## config.mk

```make
export PLATFORM = ihp-sg13g2
export DESIGN_NAME = js_button_conditioner
export DESIGN_NICKNAME = d
export VERILOG_FILES = /design/src/rtl/js_button_conditioner_pkg.sv /design/src/rtl/js_button_conditioner_cell.sv /design/src/rtl/js_button_conditioner.sv
export SDC_FILE = /design/constraint.sdc
export NUM_CORES = 1
export LEC_CHECK = 0
export ABC_AREA = 1
export BUFFER_PORTS_ARGS = -buffer_cell sg13g2_buf_2
export CAP_MARGIN = 5
export CORE_ASPECT_RATIO = 0.8
export CORE_MARGIN = 35
export CORE_UTILIZATION = 66
export CTS_BUF_LIST = sg13g2_buf_2
export CTS_CLUSTER_SIZE = 4
export DETAILED_ROUTE_END_ITERATION = 12
export GPL_ROUTABILITY_DRIVEN = 0
export PLACE_DENSITY = 0.85
export SYNTH_ARGS = -nofsm -noshare
export SYNTH_HDL_FRONTEND = slang
export SYNTH_SLANG_ARGS = --single-unit
```

## constraint.sdc

```tcl
create_clock -name vga_clk -period 4.47 [get_ports vga_clk]
set_input_delay 0 -clock vga_clk [delete_from_list [all_inputs] [get_ports vga_clk]]
set_output_delay 0 -clock vga_clk [all_outputs]
set_load 0.005 [all_outputs]
```

## src/rtl/js_button_conditioner_pkg.sv

```systemverilog
// Joystick button conditioner shared definitions.
// Button indices, button count, default debounce length and counter sizing.
package js_button_conditioner_pkg;

    localparam int unsigned BTN_A    = 0;
    localparam int unsigned BTN_B    = 1;
    localparam int unsigned BTN_C    = 2;
    localparam int unsigned BTN_D    = 3;
    localparam int unsigned BTN_F    = 4;
    localparam int unsigned NUM_BTNS = 5;

    // 10 ms at 25 MHz
    localparam int unsigned DEFAULT_DEBOUNCE_CYCLES = 250000;

    function automatic int unsigned cnt_width(input int unsigned n);
        return $clog2(n + 1);
    endfunction

endpackage

```

## src/rtl/js_button_conditioner_cell.sv

```systemverilog
// js_debounce_cell: 2-flop synchronizer, mismatch counter, stable level, press pulse.
// Ports: vga_clk, arst_n, raw_n (async, active-low), level (stable, active-low), pulse.
module js_debounce_cell
    import js_button_conditioner_pkg::*;
#(
    parameter int unsigned DEBOUNCE_CYCLES = DEFAULT_DEBOUNCE_CYCLES
) (
    input  logic vga_clk,
    input  logic arst_n,
    input  logic raw_n,
    output logic level,
    output logic pulse
);

    localparam int unsigned     CW   = cnt_width(DEBOUNCE_CYCLES);
    localparam logic [CW-1:0]   LAST = CW'(DEBOUNCE_CYCLES - 1);

    logic          sync1;
    logic          sync2;
    logic [CW-1:0] cnt;

    // Synchronizer idles at the released level.
    always_ff @(posedge vga_clk or negedge arst_n) begin
        if (!arst_n) begin
            sync1 <= 1'b1;
            sync2 <= 1'b1;
        end else begin
            sync1 <= raw_n;
            sync2 <= sync1;
        end
    end

    // Any cycle agreeing with the stable level restarts the count.
    // A commit to 0 is a press and raises the pulse in the same cycle.
    always_ff @(posedge vga_clk or negedge arst_n) begin
        if (!arst_n) begin
            level <= 1'b1;
            cnt   <= '0;
            pulse <= 1'b0;
        end else begin
            pulse <= 1'b0;
            if (sync2 == level) begin
                cnt <= '0;
            end else if (cnt == LAST) begin
                level <= sync2;
                cnt   <= '0;
                pulse <= ~sync2;
            end else begin
                cnt <= cnt + CW'(1);
            end
        end
    end

endmodule

```

## src/rtl/js_button_conditioner.sv

```systemverilog
// Joystick button conditioner top: one debounce cell per button.
// Ports: vga_clk, arst_n, btn_raw_n[4:0] {f,d,c,b,a}, debounced levels, press pulses.
module js_button_conditioner
    import js_button_conditioner_pkg::*;
#(
    parameter int unsigned DEBOUNCE_CYCLES = DEFAULT_DEBOUNCE_CYCLES
) (
    input  logic                vga_clk,
    input  logic                arst_n,
    input  logic [NUM_BTNS-1:0] btn_raw_n,
    output logic                js_button_a,
    output logic                js_button_b,
    output logic                js_button_c,
    output logic                js_button_d,
    output logic                js_button_f,
    output logic                js_button_f_d,
    output logic [NUM_BTNS-1:0] press_pulse
);

    logic [NUM_BTNS-1:0] level;

    for (genvar i = 0; i < NUM_BTNS; i++) begin : g_cell
        js_debounce_cell #(
            .DEBOUNCE_CYCLES(DEBOUNCE_CYCLES)
        ) u_cell (
            .vga_clk(vga_clk),
            .arst_n (arst_n),
            .raw_n  (btn_raw_n[i]),
            .level  (level[i]),
            .pulse  (press_pulse[i])
        );
    end

    assign js_button_a   = level[BTN_A];
    assign js_button_b   = level[BTN_B];
    assign js_button_c   = level[BTN_C];
    assign js_button_d   = level[BTN_D];
    assign js_button_f   = level[BTN_F];
    assign js_button_f_d = press_pulse[BTN_F];

endmodule
```

==> results of run 1 <==
==> final timing paths <==
kind	cells past startpoint	slack, ps	startpoint	to
min reg2reg	0	210	g_cell[0].u_cell.sync1$_DFF_PN1_	g_cell[0].u_cell.sync2$_DFF_PN1_
max	10	2720	g_cell[4].u_cell.cnt[0]$_DFF_PN0_	g_cell[4].u_cell.cnt[17]$_DFF_PN0_
min in group asynchronous	2	220	arst_n	g_cell[4].u_cell.level$_DFFE_PN1P_
max in group asynchronous	6	3460	arst_n	g_cell[1].u_cell.sync1$_DFF_PN1_
max reg2reg	10	2720	g_cell[4].u_cell.cnt[0]$_DFF_PN0_	g_cell[4].u_cell.cnt[17]$_DFF_PN0_
min	3	110	btn_raw_n[2]	g_cell[2].u_cell.sync1$_DFF_PN1_
==> metal layers <==
metal   up-vias  global-route usage, %
Metal1     1898                      -
Metal2     1606                   11.4
Metal3       52                   7.77
Metal4        0                      0
Metal5        -                      0
==> metrics by stage <==
step | hold slack, ps | power, uW | util (%) | area (um^2)
final | 113 | 1630 | 73.5 | 9330
after global routing | 65.1 | 1670 | 73.5 | 9330
after CTS | 99.0 | 1640 | 73.5 | 9330
after detailed placement | 111 | 1400 | 71.5 | 9070
after global placement | 108 | 1390 | 71.5 | 9070
after floorplan | 50.8 | 1370 | - | 8810
==> cell families after synthesis <==
logic type,Yosys count
xor+xnor,6
flops,110
compound gates,14
buf+inv,100
simple gates,301
==> registers in the layout, indices dropped and copies added, names as in the netlist <==
name                 cells
g_cell.u_cell.sync1      5
g_cell.u_cell.sync2      5
g_cell.u_cell.pulse      5
g_cell.u_cell.level      5
g_cell.u_cell.cnt       90
==> power by group through the flow <==
stage,Combinational (uW),Clock (uW),Sequential (uW)
after floorplan,15.5,0,1360
after global placement,35.6,0,1360
after detailed placement,37.0,0,1360
after CTS,40.4,268,1330
after global routing,44.8,298,1330
final,40.0,262,1330
==> cells in the mapped netlist, drive strengths merged <==
master / n
dfrbpq: 110
nor2: 103
nor3: 94
inv: 92
nand2: 46
nand4: 22
nor4: 11
nor2b: 10
and2: 8
buf: 8
o21ai: 8
a21oi: 6
xor2: 6
nand2b: 4
nand3: 3
==> critical path: stages (launching register included) <==
cell and delay [ps]:
sg13g2_dfrbpq_1 230, sg13g2_nand2_2 70, sg13g2_nor3_2 150, sg13g2_nand4_1 260
sg13g2_nor3_2 190, sg13g2_nand4_1 210, sg13g2_nor3_2 210, sg13g2_nand3_1 140
sg13g2_nand2_1 60, sg13g2_nand2_1 60, sg13g2_nor2_2 50
==> repair_timing <==
item,in CTS,in global routing
endpoints found under the hold margin,8,0
setup endpoints to repair,0,0
hold buffers,6,0
==> area by class of cell <==
type	count	area share (%)
sequential	110	57.7
multi-input combinational	321	30.7
inverter	92	5.37
timing repair buffer	45	4.41
clock buffer	17	1.65
clock inverter	2	0.117
==> impl_results.md, run 1 <==
* Number of tap instances at 0
* Power per cell area at roughly 170 mW/mm^2
* Via count of the routed design at about 3600
* Min cycle time layout at about 1800 ps
* Sort of element at the end of the critical path: flip-flop
* Number of nets in the final layout at a little under 600
* Max Clock Freq at ~570 MHz
* Critical path class: flip-flop to flip-flop
* Metal4 routed WL at approximately 290 um
* Leak pwr at between 0.2 and 0.3 uW
* Total detailed-routing wirelength at 11.8 mm
* Root buf cell: sg13g2_buf_2
* Total congestion overflow at 0
* Die span in y at about 170 um
* Top routing layer in use: Metal4
* Kind of start point of the critical path: flip-flop
* Effective utilization at floorplan at 69.4%
* Via-to-Cell Ratio at between 6 and 7
* Commonest cells after routing, fill and taps aside: sg13g2_dfrbpq_1, sg13g2_nor2_1, sg13g2_inv_1
* Buffers added on ports at 17
* Area added between synthesis and finish at 5.89%
* Slack of the critical path at between 2000 and 3000 ps
* Die ar. at around 0.035 mm^2
* Area of the core at ~0.013 mm^2
* Worst slew margin relative to its limit at roughly nine tenths
* Commonest non-fill, non-tap cell in the layout: sg13g2_dfrbpq_1
* Total number of yosys warnings at 1
* Number of setup violations in the final report at 0
* Post-CTS Resized at 0
* Pins over their fanout limit at 1
* Int Power at about 1400 uW
* Period Utilization, post-route at between 30% and 40%
* Synth top area cells: sg13g2_dfrbpq_1, sg13g2_nor2_1, sg13g2_nor3_1
* Data required time at the worst endpoint at 4700 ps
* Area share of the largest cell type after synthesis at 61.1%
* Post-CTS clock slew at the launch and capture registers of the worst setup and hold paths at 80 ps
* Inst Count DP at about 560
* Clock latency reported for the late side of the worst-skew pair at roughly 340 ps
* Die width at approximately 200 um
* Post-DP HPWL at around 9 mm
* Setup TNS after final layout at 0 ps
* Maximum number of pins on one net before global-route repair at 17
* Number of antenna cells inserted at 0
* Result of the run: complete, but fails checks
* Slew at the pin closest to its max-slew limit at about 270 ps
* Initial DRT Pass Iterations at 5
* Xor and xnor fraction of the mapped netlist area at less than 1%
* Final hold violation count at 0
* Global-route usage over all layers at roughly 4.7%
* Antenna violations before repair at 0
* Sequential cell area in the final layout at about 0.0054 mm^2
* Vias in the first global route at ~3600
* Failing checks: max-fanout violations
* Switching component of the power at 218 uW
* Proportion of power drawn by combinational gates at under 10%
* Maximum net fanout on the critical path at 6
* H-tree depth reported by CTS at 4
* Clock tree skew after final layout at approximately 11 ps
* Routed WL per cell at 20.2 um
* Endpoint arrival time on the critical path at 1980 ps
* Number of buffers on the longest clock path at 2
* Post-CTS Setup Inserts at 0
* Largest area contributor in the netlist: sg13g2_dfrbpq_1
* Metal3 layer wire length in the routed design at between 5 and 6 mm
* Final cell count without fillers at 587
* Fraction of power consumed by sequential logic at 81.5%
* Multiplexer share of the synthesized area at 0%
* Sequential-to-total area share from yosys stat at 61.1%
* Number of buffers created by CTS at 17
* Count of routing violations after the opening detailed-route iteration at 193
* Dominant combinational cell family by area after synthesis: simple AND/OR/NAND/NOR gates
* Multi-input gate area in the final layout at around 0.0029 mm^2
* Post-placement worst setup slack at roughly 2800 ps
* Number of routed nets with antenna violations at 0
* Ratio of cells with drive above 1 in the final layout at 9.37%
* Num ports at 18
* Setup repair after global routing missed its margin: no
* Synthesized-area fraction occupied by ao, oa, aoi and oai cells at under 10%
* Average cell area after synthesis at around 17 um^2
* Row cnt at 26
* First-pass GRT wire length at between 15 and 20 mm
* Netlist area before placement at 0.00881 mm^2
* DR DRC count at 0
* Peak supply drop at 6.01 mV
* Number of fillers in the final layout at ~540
* Share of synthesized cell area in and, or, nand and nor gates at 30.1%
* Power share of the clock group at between 10% and 20%
* Slew Limit Fails at 0
* Number of standard cells after synthesis at ~530
* Switch share at around an eighth
* Clock sinks at between 100 and 150
* Synthesized netlist net count at about 540
* Number of distinct standard cells referenced by the synthesized netlist at 18
* FF+latch count, synth at 110
* Clock tree from TritonCTS: built
* Min-delay worst type: primary input to flip-flop
* Number of violations of the max-capacitance limit at 0
* Metal2 Routed Length at 6.26 mm
(Power assumes the default switching activity.)
==> run 2, diff against run 1 <==
- ABC_AREA: 1 -> 0
- CORE_UTILIZATION: 66 -> 56
- PLACE_DENSITY: 0.85 -> 0.75
- clock period: 4.47 -> 1.4 ns (I/O delays scaled with it)
==> run 2 against run 1 <==
  * The flow still finishes with violations (max-fanout violations)
  * Highest routed layer unchanged
  * Worst setup slack worse by 2600 ps
  * Final cell count is 0.68% higher
  * Clock-buffer cell count stayed put
  * Largest cell class unchanged
==> impl_results.md, run 2 <==
* Result of the run: complete, but fails checks
* Failing checks: max-fanout violations
* Global-route usage over all layers at 4.48% (-0.23 points)
* Total number of yosys warnings at 1 (unchanged)
* Total congestion overflow at 0 (unchanged)
* Leak pwr at 0.464 uW (+82%)
* Max Clock Freq at 787 MHz (+38%)
* Largest register FFs at 90 (unchanged)
* Sequential cell area in the final layout at 0.00539 mm^2 (unchanged)
* Vias in the first global route at 3963 (+11%)
* First-pass GRT wire length at 22.8 mm (+15%)
* Critical path's largest stage delay at 330 ps (+70 ps)
* Power per cell area at 514 mW/mm^2 (+190%)
* Sort of element at the end of the critical path: flip-flop
* Multiplexer share of the synthesized area at 1.62% (+1.6 points)
* Slew Limit Fails at 0 (unchanged)
* Number of buffers on the longest clock path at 2 (unchanged)
* Area share of the largest cell type after synthesis at 53.6% (-7.6 points)
* CP bufs+invs at 1 (+1)
* Metal2 Routed Length at 7.56 mm (+21%)
* Number of standard cells after synthesis at 559 (+5.3%)
* Number of antenna cells inserted at 0 (unchanged)
* Number of distinct standard cells referenced by the synthesized netlist at 31 (+13)
* Num ports at 18 (unchanged)
* Antenna violations before repair at 0 (unchanged)
* Buffers added on ports at 17 (unchanged)
* Clock sinks at 110 (unchanged)
* Share of synthesized cell area in and, or, nand and nor gates at 24.0% (-6.1 points)
* Synthesized netlist net count at 566 (+5.2%)
* Row cnt at 30 (+15%)
* Peak supply drop at 7.43 mV (+24%)
* Largest area contributor in the netlist: sg13g2_dfrbpq_1
* Via count of the routed design at 3814 (+7.3%)
* Master of the slowest instance on the critical path: sg13g2_nand4_1
* Number of nets in the final layout at 598 (+0.67%)
* Number of buffers created by CTS at 17 (unchanged)
* Pins over their fanout limit at 1 (unchanged)
* Number of violations of the max-capacitance limit at 0 (unchanged)
* Average cell area after synthesis at 18.0 um^2 (+8.5%)
* Clock tree from TritonCTS: built
* Number of setup violations in the final report at 0 (unchanged)
* Ratio of cells with drive above 1 in the final layout at 7.28% (-2.1 points)
* Commonest cells after routing, fill and taps aside: sg13g2_dfrbpq_1, sg13g2_nor2_1, sg13g2_xnor2_1
* Count of routing violations after the opening detailed-route iteration at 139 (-28%)
* Area added between synthesis and finish at 1.46%
* Dominant combinational cell family by area after synthesis: simple AND/OR/NAND/NOR gates
* Number of tap instances at 0 (unchanged)
* Total detailed-routing wirelength at 13.7 mm (+16%)
* Most instantiated flip-flop cell in the synthesis netlist: sg13g2_dfrbpq_1
* Maximum number of pins on one net before global-route repair at 17 (unchanged)
* Post-CTS clock slew at the launch and capture registers of the worst setup and hold paths at 70 ps (about the same)
* Die width at 220 um (+10%)
* Post-CTS Setup Inserts at 0 (unchanged)
* Worst path top cell family by delay: simple AND/OR/NAND/NOR gates
* Number of fillers in the final layout at 849 (+58%)
* Die span in y at 190 um (+9.5%)
* Synth top area cells: sg13g2_dfrbpq_1, sg13g2_xnor2_1, sg13g2_nor2_1
* Xor and xnor fraction of the mapped netlist area at 11.7% (+11 points)
* Slew at the pin closest to its max-slew limit at 338 ps (+71.5 ps)
* Initial DRT Pass Iterations at 4 (-1)
* Critical-path cell list: nand4_1 > buf_1 > nor4_1 > xnor2_1 > nor3_1
* Area of the core at 0.0170 mm^2 (+34%)
* FF+latch count, synth at 110 (unchanged)
* Worst slew margin relative to its limit at 86.5% (-2.9 points)
* Min cycle time layout at 1270 ps (-479 ps)
* Critical path class: flip-flop to flip-flop
* Multi-input gate area in the final layout at 0.00390 mm^2 (+36%)
* Commonest non-fill, non-tap cell in the layout: sg13g2_dfrbpq_1
* Data required time at the worst endpoint at 1630 ps (-3070 ps)
* Slack of the critical path at 129 ps (-2590 ps)
* Netlist area before placement at 0.0101 mm^2 (+14%)
* Synthesized-area fraction occupied by ao, oa, aoi and oai cells at 1.44% (about the same)
* Setup TNS after final layout at 0 ps (unchanged)
* Dominant cell by count in the synthesized netlist: sg13g2_dfrbpq_1
* Maximum net fanout on the critical path at 5 (-1)
* Metal4 routed WL at 139 um (-52%)
* Effective utilization at floorplan at 59.3% (-10 points)
* Via-to-Cell Ratio at 6.45 (+6.5%)
* Top register by number of flip-flops: g_cell.u_cell.cnt
* Routed WL per cell at 23.2 um (+15%)
* Setup repair after global routing missed its margin: no
* Number of routed nets with antenna violations at 0 (unchanged)
* Ranking of synthesized cells by instance count: sg13g2_dfrbpq_1, sg13g2_nor2_1, sg13g2_xnor2_1
* Final hold violation count at 0 (unchanged)
* Sequential-to-total area share from yosys stat at 53.6% (-7.6 points)
* Endpoint arrival time on the critical path at 1500 ps (-480 ps)
* Metal3 layer wire length in the routed design at 5.99 mm (+13%)
* Period Utilization, post-route at 90.8% (+52 points)
* Clock latency reported for the late side of the worst-skew pair at 360 ps (+20 ps)
* DR DRC count at 0 (unchanged)
* Die ar. at 0.0418 mm^2 (+21%)
* Kind of start point of the critical path: flip-flop
* Clock tree skew after final layout at 14.8 ps (+3.75 ps)
* H-tree depth reported by CTS at 4 (unchanged)
* Min-delay worst type: primary input to flip-flop
* Post-DP HPWL at 10.2 mm (+15%)
* Fin Hold WS at 106 ps (-6.90 ps)
* Root buf cell: sg13g2_buf_2
* Post-placement worst setup slack at 140 ps (-2610 ps)
run 2: what timing repair did:
item                                    in CTS  in global routing
gates resized for setup                      0                  0
endpoints found under the setup margin       0                  0
hold buffers                                 6                  0
hold endpoints to repair                     7                  0
run 2: worst paths after layout:
check	from	slack, ps	end	cells past startpoint
min reg2reg	g_cell[4].u_cell.sync1$_DFF_PN1_	200	g_cell[4].u_cell.sync2$_DFF_PN1_	0
min in group asynchronous	arst_n	260	g_cell[2].u_cell.sync1$_DFF_PN1_	2
min	btn_raw_n[2]	110	g_cell[2].u_cell.sync1$_DFF_PN1_	3
max	g_cell[3].u_cell.cnt[1]$_DFF_PN0_	130	g_cell[3].u_cell.cnt[16]$_DFF_PN0_	5
max reg2reg	g_cell[3].u_cell.cnt[1]$_DFF_PN0_	130	g_cell[3].u_cell.cnt[16]$_DFF_PN0_	5
max in group asynchronous	arst_n	600	g_cell[0].u_cell.cnt[12]$_DFF_PN0_	4
run 2: cell type report:
| class | count | area share [%] |
|---|---|---|
| Clock buffer | 17 | 1.51 |
| Clock inverter | 2 | 0.107 |
| Inverter | 33 | 1.76 |
| Multi-Input combinational cell | 362 | 38.2 |
| Sequential cell | 110 | 52.8 |
| Timing Repair Buffer | 67 | 5.63 |
run 2: cells by family (layout without fill, tap and decap cells):
family / Yosys count / after routing
buf+inv: 87 / 119
compound gates: 15 / 15
simple gates: 257 / 257
mux: 9 / 9
flops: 110 / 110
xor+xnor: 81 / 81
run 2: worst register-to-register path, stage delays in order (launching register included):
cell and delay (ps):
sg13g2_dfrbpq_1 250, sg13g2_nand4_1 330, sg13g2_buf_1 180, sg13g2_nor4_1 210
sg13g2_xnor2_1 110, sg13g2_nor3_1 80
run 2: per-layer routing:
metal	part of all wire [%]	GRT usage [%]	vias to the layer above
Metal5	0	0	-
Metal4	1.0	0	0
Metal2	55	11.0	1749
Metal3	44	7.26	36
Metal1	-	-	2029
run 2: power breakdown:
part	internal [uW]	switching [uW]
sequential	4240	32.7
clock	243	607
combinational	47.8	81.6
total	4530	721
run 2: metrics by stage:
stage               utilization, %  total power [uW]  cell area (um^2)  cells
global placement              58.6              4480              9950    566
finish                        60.1              5250             10200    591
floorplan                        -              4430             10100    559
detailed placement            58.6              4490              9950    566
global route                  60.1              5390             10200    591
CTS                           60.1              5290             10200    591
